$ cat config.mk
export PLATFORM = ihp-sg13g2
export DESIGN_NAME = asic_output_analyzer_flat
export DESIGN_NICKNAME = d
export VERILOG_FILES = /design/src/rtl/asic_output_analyzer_if.sv /design/src/rtl/asic_output_analyzer.sv /design/src/flat_wrapper.sv
export SDC_FILE = /design/constraint.sdc
export NUM_CORES = 1
export LEC_CHECK = 0
export BUFFER_PORTS_ARGS = -buffer_cell sg13g2_buf_2
export CORE_ASPECT_RATIO = 2
export CORE_MARGIN = 30
export CORE_UTILIZATION = 45
export DETAILED_ROUTE_END_ITERATION = 8
export SKIP_LAST_GASP = 1
export SYNTH_ARGS = -nofsm -noshare
export SYNTH_HDL_FRONTEND = slang
export SYNTH_SLANG_ARGS = --single-unit
$ cat constraint.sdc
create_clock -name clk -period 3.1 [get_ports clk]
set_clock_uncertainty 0.2 [all_clocks]
set_input_delay 0.465 -clock clk [delete_from_list [all_inputs] [get_ports clk]]
set_output_delay 0.465 -clock clk [all_outputs]
set_load 0.1 [all_outputs]
$ cat src/rtl/asic_output_analyzer_if.sv
// Sample stream into the output analyzer and the classification results out of it.
//   master : sample source / result consumer (drives sample_*, reads results)
//   slave  : the analyzer (reads sample_*, drives avg_aux*, network_output,
//            output_valid, result_strobe)
interface asic_output_analyzer_if #(
    parameter int unsigned DATA_WIDTH = 12
);
    logic                  sample_valid;
    logic [1:0]            sample_chan;
    logic [DATA_WIDTH-1:0] sample_data;

    logic [DATA_WIDTH-1:0] avg_aux0;
    logic [DATA_WIDTH-1:0] avg_aux1;
    logic [DATA_WIDTH-1:0] avg_aux2;
    logic [DATA_WIDTH-1:0] avg_aux3;
    logic [1:0]            network_output;
    logic                  output_valid;
    logic                  result_strobe;

    modport master (
        output sample_valid, sample_chan, sample_data,
        input  avg_aux0, avg_aux1, avg_aux2, avg_aux3,
        input  network_output, output_valid, result_strobe
    );

    modport slave (
        input  sample_valid, sample_chan, sample_data,
        output avg_aux0, avg_aux1, avg_aux2, avg_aux3,
        output network_output, output_valid, result_strobe
    );
endinterface

$ cat src/rtl/asic_output_analyzer.sv
// Averages the four ASIC output-neuron voltages (AUX0..AUX3) over fixed
// windows of 2^AVG_LOG2 samples per channel, picks the winning neuron with
// threshold and hysteresis, and presents a registered classification.
//   clk  : system clock
//   rst  : synchronous active-high reset
//   bus  : slave side of asic_output_analyzer_if
//          in : sample_valid, sample_chan[1:0], sample_data[DATA_WIDTH-1:0]
//          out: avg_aux0..3, network_output[1:0], output_valid, result_strobe
module asic_output_analyzer #(
    parameter int unsigned           AVG_LOG2   = 4,
    parameter int unsigned           DATA_WIDTH = 12,
    parameter logic [DATA_WIDTH-1:0] THRESHOLD  = DATA_WIDTH'(12'h200),
    parameter logic [DATA_WIDTH-1:0] HYST       = DATA_WIDTH'(12'h020)
) (
    input  logic                    clk,
    input  logic                    rst,
    asic_output_analyzer_if.slave   bus
);
    localparam int unsigned NUM_CH = 4;
    localparam int unsigned AW     = DATA_WIDTH + AVG_LOG2;
    localparam int unsigned CW     = AVG_LOG2 + 1;
    localparam logic [CW-1:0] CNT_FULL = CW'(2 ** AVG_LOG2);

    typedef enum logic [1:0] {
        ACCUM   = 2'd0,
        COMPARE = 2'd1,
        DECIDE  = 2'd2
    } state_t;

    state_t                state_q, state_d;
    logic [AW-1:0]         acc_q  [NUM_CH];
    logic [AW-1:0]         acc_d  [NUM_CH];
    logic [CW-1:0]         cnt_q  [NUM_CH];
    logic [CW-1:0]         cnt_d  [NUM_CH];
    logic [DATA_WIDTH-1:0] avg_q  [NUM_CH];
    logic [DATA_WIDTH-1:0] avg_d  [NUM_CH];
    logic [1:0]            idx_q, idx_d;
    logic [DATA_WIDTH-1:0] best_q, best_d;
    logic [1:0]            best_idx_q, best_idx_d;
    logic [1:0]            net_q, net_d;
    logic                  valid_q, valid_d;
    logic                  strobe_q, strobe_d;

    // Accumulator values including this cycle's sample (if it fits)
    logic [AW-1:0]         acc_n  [NUM_CH];
    logic [CW-1:0]         cnt_n  [NUM_CH];
    logic                  all_full;
    logic [DATA_WIDTH:0]   hyst_limit;

    // Next-state, accumulation, compare scan and decision
    always_comb begin
        state_d    = state_q;
        idx_d      = idx_q;
        best_d     = best_q;
        best_idx_d = best_idx_q;
        net_d      = net_q;
        valid_d    = valid_q;
        strobe_d   = 1'b0;
        all_full   = 1'b1;
        hyst_limit = {1'b0, avg_q[net_q]} + {1'b0, HYST};

        for (int i = 0; i < NUM_CH; i++) begin
            acc_n[i] = acc_q[i];
            cnt_n[i] = cnt_q[i];
            // Samples on a full channel are dropped; the accumulator is sized
            // so a full window can never wrap.
            if (bus.sample_valid && (bus.sample_chan == 2'(i)) && (cnt_q[i] < CNT_FULL)) begin
                acc_n[i] = acc_q[i] + AW'(bus.sample_data);
                cnt_n[i] = cnt_q[i] + CW'(1);
            end
            if (cnt_n[i] != CNT_FULL) begin
                all_full = 1'b0;
            end
            acc_d[i] = acc_n[i];
            cnt_d[i] = cnt_n[i];
            avg_d[i] = avg_q[i];
        end

        case (state_q)
            ACCUM: begin
                // Completion includes the sample arriving this cycle, so the
                // completing sample edge is the edge that latches the averages.
                if (all_full) begin
                    for (int i = 0; i < NUM_CH; i++) begin
                        avg_d[i] = DATA_WIDTH'(acc_n[i] >> AVG_LOG2);
                        acc_d[i] = '0;
                        cnt_d[i] = '0;
                        // A sample not consumed above (its channel was already
                        // saturated) starts the new window.
                        if (bus.sample_valid && (bus.sample_chan == 2'(i)) && (cnt_q[i] == CNT_FULL)) begin
                            acc_d[i] = AW'(bus.sample_data);
                            cnt_d[i] = CW'(1);
                        end
                    end
                    idx_d      = 2'd0;
                    best_d     = '0;
                    best_idx_d = 2'd0;
                    state_d    = COMPARE;
                end
            end

            COMPARE: begin
                // Strictly greater: ties keep the lowest index
                if (avg_q[idx_q] > best_q) begin
                    best_d     = avg_q[idx_q];
                    best_idx_d = idx_q;
                end
                idx_d = 2'(idx_q + 2'd1);
                if (idx_q == 2'd3) begin
                    state_d = DECIDE;
                end
            end

            DECIDE: begin
                strobe_d = 1'b1;
                state_d  = ACCUM;
                if (best_q < THRESHOLD) begin
                    valid_d = 1'b0;
                end else if (valid_q && (best_idx_q != net_q) &&
                             ({1'b0, best_q} <= hyst_limit)) begin
                    // Challenger not clearly ahead of the current winner
                    valid_d = 1'b1;
                end else begin
                    net_d   = best_idx_q;
                    valid_d = 1'b1;
                end
            end

            default: begin
                state_d = ACCUM;
            end
        endcase
    end

    // State and output registers
    always_ff @(posedge clk) begin
        if (rst) begin
            state_q    <= ACCUM;
            idx_q      <= 2'd0;
            best_q     <= '0;
            best_idx_q <= 2'd0;
            net_q      <= 2'd0;
            valid_q    <= 1'b0;
            strobe_q   <= 1'b0;
            for (int i = 0; i < NUM_CH; i++) begin
                acc_q[i] <= '0;
                cnt_q[i] <= '0;
                avg_q[i] <= '0;
            end
        end else begin
            state_q    <= state_d;
            idx_q      <= idx_d;
            best_q     <= best_d;
            best_idx_q <= best_idx_d;
            net_q      <= net_d;
            valid_q    <= valid_d;
            strobe_q   <= strobe_d;
            for (int i = 0; i < NUM_CH; i++) begin
                acc_q[i] <= acc_d[i];
                cnt_q[i] <= cnt_d[i];
                avg_q[i] <= avg_d[i];
            end
        end
    end

    assign bus.avg_aux0       = avg_q[0];
    assign bus.avg_aux1       = avg_q[1];
    assign bus.avg_aux2       = avg_q[2];
    assign bus.avg_aux3       = avg_q[3];
    assign bus.network_output = net_q;
    assign bus.output_valid   = valid_q;
    assign bus.result_strobe  = strobe_q;

endmodule
$ cat src/flat_wrapper.sv
// flat-port wrapper written by rule: the top's interface ports become plain ports
module asic_output_analyzer_flat 
#(
    parameter int unsigned           AVG_LOG2   = 4,
    parameter int unsigned           DATA_WIDTH = 12,
    parameter logic [DATA_WIDTH-1:0] THRESHOLD  = DATA_WIDTH'(12'h200),
    parameter logic [DATA_WIDTH-1:0] HYST       = DATA_WIDTH'(12'h020)
)
  (clk, rst, bus_sample_valid, bus_sample_chan, bus_sample_data, bus_avg_aux0, bus_avg_aux1, bus_avg_aux2, bus_avg_aux3, bus_network_output, bus_output_valid, bus_result_strobe);
  asic_output_analyzer_if #(.DATA_WIDTH(DATA_WIDTH)) bus_i ();
  input  logic clk;
  input  logic rst;
  input wire logic [$bits(bus_i.sample_valid)-1:0] bus_sample_valid;
  input wire logic [$bits(bus_i.sample_chan)-1:0] bus_sample_chan;
  input wire logic [$bits(bus_i.sample_data)-1:0] bus_sample_data;
  output wire logic [$bits(bus_i.avg_aux0)-1:0] bus_avg_aux0;
  output wire logic [$bits(bus_i.avg_aux1)-1:0] bus_avg_aux1;
  output wire logic [$bits(bus_i.avg_aux2)-1:0] bus_avg_aux2;
  output wire logic [$bits(bus_i.avg_aux3)-1:0] bus_avg_aux3;
  output wire logic [$bits(bus_i.network_output)-1:0] bus_network_output;
  output wire logic [$bits(bus_i.output_valid)-1:0] bus_output_valid;
  output wire logic [$bits(bus_i.result_strobe)-1:0] bus_result_strobe;
  assign bus_i.sample_valid = bus_sample_valid;
  assign bus_i.sample_chan = bus_sample_chan;
  assign bus_i.sample_data = bus_sample_data;
  assign bus_avg_aux0 = bus_i.avg_aux0;
  assign bus_avg_aux1 = bus_i.avg_aux1;
  assign bus_avg_aux2 = bus_i.avg_aux2;
  assign bus_avg_aux3 = bus_i.avg_aux3;
  assign bus_network_output = bus_i.network_output;
  assign bus_output_valid = bus_i.output_valid;
  assign bus_result_strobe = bus_i.result_strobe;
  asic_output_analyzer #(.AVG_LOG2(AVG_LOG2), .DATA_WIDTH(DATA_WIDTH), .THRESHOLD(THRESHOLD), .HYST(HYST)) u_core (.clk(clk), .rst(rst), .bus(bus_i));
endmodule
==> results of run 1 <==
==> report_power, final <==
| group | switching (µW) | total, µW | internal (µW) |
|---|---|---|---|
| logic | 199 | 298 | 98.7 |
| clock network | 851 | 3140 | 2290 |
| registers | 24.5 | 2830 | 2810 |
==> per-layer routing <==
| metal | vias up | track usage | part of all wire |
|---|---|---|---|
| Metal1 | 5100 | - | - |
| Metal2 | 4677 | 0.2338 | 0.56 |
| Metal3 | 436 | 0.1076 | 0.36 |
| Metal4 | 2 | 0.01024 | 0.083 |
| Metal5 | - | 0 | 0.00052 |
==> final timing paths <==
path                                   from                        endpoint  slack (ns)  depth (start not counted)
max reg2reg                            flop   u_core.best_q[7]$_SDFFE_PP0P_        0.31                         13
min reg2reg  u_core.cnt_q[0][19]$_SDFF_PP0_  u_core.cnt_q[0][19]$_SDFF_PP0_        0.11                          2
min          u_core.cnt_q[0][19]$_SDFF_PP0_  u_core.cnt_q[0][19]$_SDFF_PP0_        0.11                          2
max                                    flop   u_core.best_q[7]$_SDFFE_PP0P_        0.31                         13
==> flip-flops by register name (all words and copies together) (netlist names), named ones only <==
signal,flops
u_core.idx_q,2
u_core.avg_q,48
u_core.best_idx_q,2
u_core.best_q,12
u_core.bus.output_valid,1
u_core.cnt_q,20
u_core.bus.network_output,2
u_core.bus.result_strobe,1
u_core.acc_q,64
u_core.state_q,2
==> area by class of cell <==
type | count | share of cell area
inverters | 46 | 0.01068
clock buffers | 49 | 0.09479
repair buffers | 179 | 0.06392
clock inverters | 2 | 0.0004643
tie cells | 158 | 0.04891
multi-input cells | 1020 | 0.4511
flip-flops and latches | 158 | 0.3301
==> layout by cell type, fill, tap and decap left out, types with 6 or more instances in the layout <==
cell type,Yosys,layout
xor2_1,28,28
nand3_1,49,49
mux4_1,24,24
a21o_1,21,21
buf_1,84,99
nand2_1,155,155
and2_1,25,25
a21oi_1,117,117
xnor2_1,90,90
nand2b_1,37,37
a21oi_2,6,6
buf_2,21,75
tiehi,1,158
a22oi_1,17,17
and4_1,7,7
dfrbpq_1,158,158
nor2_1,170,170
o21ai_1,102,102
a221oi_1,13,13
and3_1,12,12
mux2_1,8,8
inv_1,46,48
nor2b_1,10,10
or2_1,15,15
nor3_1,45,45
nor4_1,13,13
nand4_1,20,20
buf_16,0,49
nand3b_1,19,19
==> worst register-to-register path, stage delays in order (launching register included) <==
cell and delay (ns):
dfrbpq_1 0.34, buf_4 0.25, mux4_1 0.31, xnor2_1 0.12, nand3_1 0.10, nor4_1 0.18, and4_1 0.26, nand3_1 0.18
nand4_1 0.09, and3_1 0.19, buf_2 0.16, buf_1 0.12, nand3b_1 0.09, a21oi_1 0.07
==> stage by stage <==
| step | area, µm² | total power [µW] | setup WS [ns] | hold slack (ns) | cells |
|---|---|---|---|---|---|
| floorplan | 20640 | 3059 | 0.7829 | 0.06735 | 1494 |
| global placement | 21210 | 3137 | 0.2797 | 0.1026 | 1561 |
| detailed placement | 21210 | 3141 | 0.1568 | 0.09937 | 1561 |
| CTS | 23450 | 6283 | 0.2972 | 0.1051 | 1612 |
| global route | 23450 | 6419 | 0.04162 | 0.1281 | 1612 |
| finish | 23450 | 6269 | 0.3109 | 0.1091 | 1612 |
==> kinds of logic after synthesis <==
| group | share of synthesized area |
|---|---|
| simple gates | 0.2612 |
| compound gates | 0.1392 |
| flops | 0.3970 |
| buf+inv | 0.06003 |
| xor+xnor | 0.08786 |
| mux | 0.05435 |
| other cells | 0.0003723 |
==> results.py, run 1 <==
metrics = {
    "timing": {
        "worst_pin_slew_ns": 0.4980,
        "maxSlewViolCount": 0,
        "max_slew_margin": 0.8014,
        "fin_crit_ns": 2.789,
        "rsz0062_at_grt": "no",
        "drv_fanout": 1,
        "hold_viol": 0,
        "setup-tns-final_ns": 0,
        "setup_violations": 0,
        "fin_crit_sh": 0.8997,
        "fmax_ghz": 0.3585,
    },
    "layout": {
        "nNetsFinal": 1629,
        "area_delta_synth_final_pct": 20.27,
        "n_fill_cell": 2402,
        "regArea_um2": 7740,
        "diodes": 0,
        "drive_gt1_frac": 0.09119,
        "finalCoreUtilization": 0.5485,
        "multi_input_area_um2": 10580,
    },
    "cts": {
        "clock_latency_ns": 0.29,
        "htree_levels": 5,
        "postCtsSetupRepairBufs": 0,
        "numCtsBuffers": 49,
        "cts.hold.buffers_added": 0,
        "clock-sinks": 158,
        "cts_tree": "done",
        "cts_resized": 0,
        "clkTransAtPathRegs_ns": 0.02,
        "clk_path_buf_depth": 3,
        "root_buffer": "buf_16",
    },
    "critical_path": {
        "path_cells": "buf_4, mux4_1, xnor2_1, nand3_1, nor4_1, and4_1, nand3_1, nand4_1, and3_1, buf_2, buf_1, nand3b_1, a21oi_1",
        "critPathSlowestCell": "dfrbpq_1",
        "criticalPathCategory": "reg -> reg",
        "crit_top_cell": "nand3_1",
        "crit_fanout": 8,
        "cp_data_required_time_ns": 3.06,
        "worstSetupStartpointType": "flop",
        "path_delay_family": "simple AND/OR/NAND/NOR gates",
        "path_buf_inv": 3,
        "arrival_ns": 2.75,
        "end_kind": "flop",
        "critical-path-max-stage-delay_ns": 0.34,
    },
    "routing": {
        "drcViolationCount": 0,
        "first_iter_violations": 801,
        "vias": 10220,
        "metal2_length_um": 26100,
        "ant_nets": 0,
        "metal3_length_um": 16590,
        "first_pass_iters": 4,
        "wirelength_um": 46590,
        "wl_metal4_um": 3871,
        "vias_per_cell": 6.337,
        "avgRoutedWirePerCell_um": 28.90,
    },
    "floorplanning": {
        "tap_cells": 0,
        "rows": 77,
        "dieArea_um2": 73420,
        "core_area_um2": 42750,
        "die_w_um": 207.2,
        "start_util": 0.4560,
        "die_h_um": 354.4,
        "ios": 69,
    },
    "global_routing": {
        "grt_usage": 0.08458,
        "grt_max_degree": 17,
        "antenna_found_initial": 0,
        "grt_pass1_wl_um": 69930,
        "grt.overflow.total": 0,
        "grt_pass1_vias": 9647,
    },
    "yosys": {
        "yosys_register_bits": 158,
        "synth_area_leader_cell": "dfrbpq_1",
        "synth_cell_types": 37,
        "postSynthCellCount": 1337,
        "syn-cell-area_um2": 19500,
        "yosysWarnings": 1,
        "synth.area.top_cells": "dfrbpq_1 40%, xnor2_1 6.7%, nor2_1 6.3%, nand2_1 5.8%, a21oi_1 5.4%",
        "synth_most_common_cell": "nor2_1",
        "yosys.area.top_type_share": 0.3970,
        "synth.yosys.seq_area_share": 0.3970,
        "synth-main-ff-cell": "dfrbpq_1",
        "syn_area_per_cell_um2": 14.58,
        "synth_commonest_cells": "170 x nor2_1, 158 x dfrbpq_1, 155 x nand2_1",
    },
    "run_status": {
        "violations": "max-fanout violations",
        "outcome": "finished, violations left",
    },
    "worst_hold_path": {
        "hold_path_class": "reg -> reg",
    },
    "job": {
        "drv_cap": 0,
    },
    "power": {
        "peakVddDrop_mv": 36.05,
        "p_per_area_nw_per_um2": 267.3,
        "leakage_uw": 1.329,
    },
    "placement": {
        "place.detailed.hpwl_um": 37520,
        "portBuffers": 68,
        "gp_congestion": 0.5049,
    },
}
Power figures use the tool's default switching activity.
==> run 2, diff against run 1 <==
--- a/config.mk
+++ b/config.mk
@@ -5,11 +5,13 @@
 export SDC_FILE = /design/constraint.sdc
 export NUM_CORES = 1
 export LEC_CHECK = 0
+export ABC_AREA = 1
 export BUFFER_PORTS_ARGS = -buffer_cell sg13g2_buf_2
 export CORE_ASPECT_RATIO = 2
 export CORE_MARGIN = 30
 export CORE_UTILIZATION = 45
 export DETAILED_ROUTE_END_ITERATION = 8
+export REMOVE_ABC_BUFFERS = 1
 export SKIP_LAST_GASP = 1
 export SYNTH_ARGS = -nofsm -noshare
 export SYNTH_HDL_FRONTEND = slang
==> run 2 against run 1 <==
Effect of this change: the flow still finishes with violations (max-fanout violations); register-to-register slack gained 0.23 ns; fmax grew 4.0%; synthesized cell count grew 6.4%; core utilization grew 0.96 points; first-iteration DRC count shrank 13%; die area shrank 4.0%; clock power is essentially flat; final cell count grew 7.3%; setup slack gained 0.11 ns; design area shrank 3.5%; synthesized area shrank 5.1%; critical endpoint unchanged; largest cell class unchanged; largest power group unchanged.
==> results.py, run 2 <==
metrics = {
    "run_status": {
        "outcome": "finished, violations left",
        "violations": "max-fanout violations",
    },
    "floorplanning": {
        "ios": 69,
        "dieArea_um2": 70510,
        "tap_cells": 0,
        "core_area_um2": 40550,
        "die_h_um": 346.7,
        "start_util": 0.4562,
        "rows": 75,
        "die_w_um": 203.4,
    },
    "worst_hold_path": {
        "hold_path_class": "reg -> reg",
    },
    "yosys": {
        "synth_mux_area_frac": 0,
        "yosys_register_bits": 158,
        "synth_most_common_cell": "nand2_1",
        "yosys.area.top_type_share": 0.4185,
        "synth_cell_types": 35,
        "yosysWarnings": 1,
        "synth_area_leader_cell": "dfrbpq_1",
        "synth_commonest_cells": "318 x nand2_1, 167 x o21ai_1, 158 x dfrbpq_1",
        "synth_comb_area_leader": "simple AND/OR/NAND/NOR gates",
        "synth.area.top_cells": "dfrbpq_1 42%, nand2_1 12%, o21ai_1 8.2%, a21oi_1 6.1%, nand3_1 4.6%",
        "synth_compound_area_frac": 0.1586,
        "synth-main-ff-cell": "dfrbpq_1",
        "syn-cell-area_um2": 18500,
        "postSynthCellCount": 1422,
        "yosys.area_share.simple": 0.2901,
        "syn_area_per_cell_um2": 13.01,
        "synth.yosys.seq_area_share": 0.4185,
        "synth-xor-area-share": 0.05101,
    },
    "cts": {
        "clkTransAtPathRegs_ns": 0.02,
        "postCtsSetupRepairBufs": 0,
        "root_buffer": "buf_16",
        "cts.hold.buffers_added": 0,
        "clk_path_buf_depth": 3,
        "cts_resized": 0,
        "clock_latency_ns": 0.30,
        "cts_tree": "done",
        "htree_levels": 5,
        "numCtsBuffers": 49,
        "clock-sinks": 158,
    },
    "timing": {
        "fin_crit_ns": 2.681,
        "drv_fanout": 1,
        "worst_pin_slew_ns": 0.3252,
        "setup-tns-final_ns": 0,
        "maxSlewViolCount": 0,
        "rsz0062_at_grt": "no",
        "setup_violations": 0,
        "fin_crit_sh": 0.8649,
        "max_slew_margin": 0.8703,
        "hold_viol": 0,
        "fmax_ghz": 0.3730,
    },
    "global_routing": {
        "grt_usage": 0.08385,
        "grt.overflow.total": 0,
        "antenna_found_initial": 0,
        "grt_pass1_wl_um": 67400,
        "grt_max_degree": 17,
        "grt_pass1_vias": 9581,
    },
    "layout": {
        "most-common-layout-cells": "318 x nand2_1, 167 x o21ai_1, 158 x dfrbpq_1, 158 x tiehi, 155 x inv_1",
        "drive_gt1_frac": 0.08849,
        "diodes": 0,
        "reg_top3": "u_core.acc_q (64), u_core.avg_q (48), u_core.cnt_q (20)",
        "area_delta_synth_final_pct": 22.34,
        "largest_reg_flops": 64,
        "top_register": "u_core.acc_q",
        "final_common_cell": "nand2_1",
        "nNetsFinal": 1746,
        "finalCoreUtilization": 0.5581,
    },
    "critical_path": {
        "arrival_ns": 2.65,
        "r2r_cells": 19,
        "endpoint": "u_core.best_q[7]$_SDFFE_PP0P_",
        "worstSetupStartpointType": "input port",
        "end_kind": "flop",
        "crit_start": "bus_sample_valid",
        "cp_data_required_time_ns": 3.06,
        "crit_fanout": 8,
        "regToRegSetupSlack_ns": 0.54,
        "rr_endpoint": "u_core.best_q[7]$_SDFFE_PP0P_",
        "criticalPathCategory": "in -> reg",
    },
    "power": {
        "p_per_area_nw_per_um2": 276.3,
        "leakage_uw": 1.231,
        "peakVddDrop_mv": 10.09,
    },
    "routing": {
        "ant_nets": 0,
        "drcViolationCount": 0,
        "first_pass_iters": 5,
        "vias": 10290,
        "wirelength_um": 44630,
        "vias_per_cell": 5.951,
        "avgRoutedWirePerCell_um": 25.81,
        "first_iter_violations": 693,
    },
    "placement": {
        "gp_congestion": 0.5263,
        "portBuffers": 68,
        "place.detailed.hpwl_um": 36440,
    },
    "job": {
        "drv_cap": 0,
    },
}
run 2: cell count changes after synthesis, sizes merged, moves of 18 or more:
| cell | previous run | this run |
|---|---|---|
| a21o | 21 | 3 |
| buf | 112 | 66 |
| inv | 46 | 158 |
| mux4 | 24 | 0 |
| nand2 | 159 | 325 |
| nand3 | 49 | 94 |
| nor2 | 172 | 100 |
| nor3 | 48 | 7 |
| o21ai | 102 | 167 |
| xnor2 | 90 | 39 |
run 2: area by class of cell:
cell class                 instances  area (µm²)
fill                            2344       17920
multi-input combinational       1039        9243
sequential                       158        7740
clock buffer                      49        2223
timing repair buffer             165        1395
tie                              158        1147
inverter                         158       872.7
clock inverter                     2       10.89
run 2: cells by family (layout without fill, tap and decap cells):
kind of cell	count (synthesis)	after routing
compound gates	317	317
xor+xnor	65	65
flops	158	158
other cells	1	158
simple gates	657	657
buf+inv	224	374
run 2: worst min path at each step:
stage	start	endpoint	slack, ns	depth (start not counted)
2_1_floorplan	u_core.best_q[0]$_SDFFE_PP0P_	u_core.best_q[0]$_SDFFE_PP0P_	0.08	2
3_3_place_gp	u_core.avg_q[2][0]$_SDFFE_PP0P_	u_core.avg_q[2][0]$_SDFFE_PP0P_	0.1	2
3_5_place_dp	u_core.avg_q[0][8]$_SDFFE_PP0P_	u_core.avg_q[0][8]$_SDFFE_PP0P_	0.10	2
4_1_cts	u_core.avg_q[0][8]$_SDFFE_PP0P_	u_core.avg_q[0][8]$_SDFFE_PP0P_	0.11	2
5_1_grt	u_core.avg_q[0][8]$_SDFFE_PP0P_	u_core.avg_q[0][8]$_SDFFE_PP0P_	0.13	2
6_report	u_core.avg_q[0][8]$_SDFFE_PP0P_	u_core.avg_q[0][8]$_SDFFE_PP0P_	0.1	2
run 2: worst max-delay path, stage by stage:
cell and delay (ns):
buf_2 0.07, inv_2 0.04, nor3_1 0.15, inv_1 0.09, nor2_1 0.12, nand3_1 0.16
nand2b_1 0.14, nor2b_1 0.07, nor2_1 0.09, nor2_1 0.09, nand2_1 0.10, nor4_1 0.13
nand3_1 0.10, nor2_1 0.09, nand2_1 0.18, nand2_2 0.15, buf_1 0.21, o21ai_1 0.09
a21oi_1 0.08
run 2: metrics by stage:
step | power [µW] | area, µm² | std cells | worst slack, ns | hold WS, ns
6_report | 6253 | 22630 | 1729 | 0.4187 | 0.09995
5_1_grt | 6401 | 22630 | 1729 | 0.1544 | 0.1280
4_1_cts | 6262 | 22630 | 1729 | 0.4612 | 0.1103
3_5_place_dp | 3139 | 20400 | 1678 | 0.1505 | 0.1038
3_3_place_gp | 3134 | 20400 | 1678 | 0.1725 | 0.09826
2_1_floorplan | 3037 | 19000 | 1513 | -1.140 | 0.08016
run 2: power by group:
group / total (µW) / internal, µW / switching [µW]
sequential: 2820 / 2810 / 14.9
combinational: 307 / 105 / 203
clock: 3120 / 2290 / 835
total: 6250 / 5200 / 1050
run 2: metal layers:
layer   vias up  track usage  wire length [µm]
Metal4        2      0.01071              3975
Metal2     4602       0.2342             24950
Metal1     5212            -                 -
Metal5        -            0                 0
Metal3      473       0.1058             15700
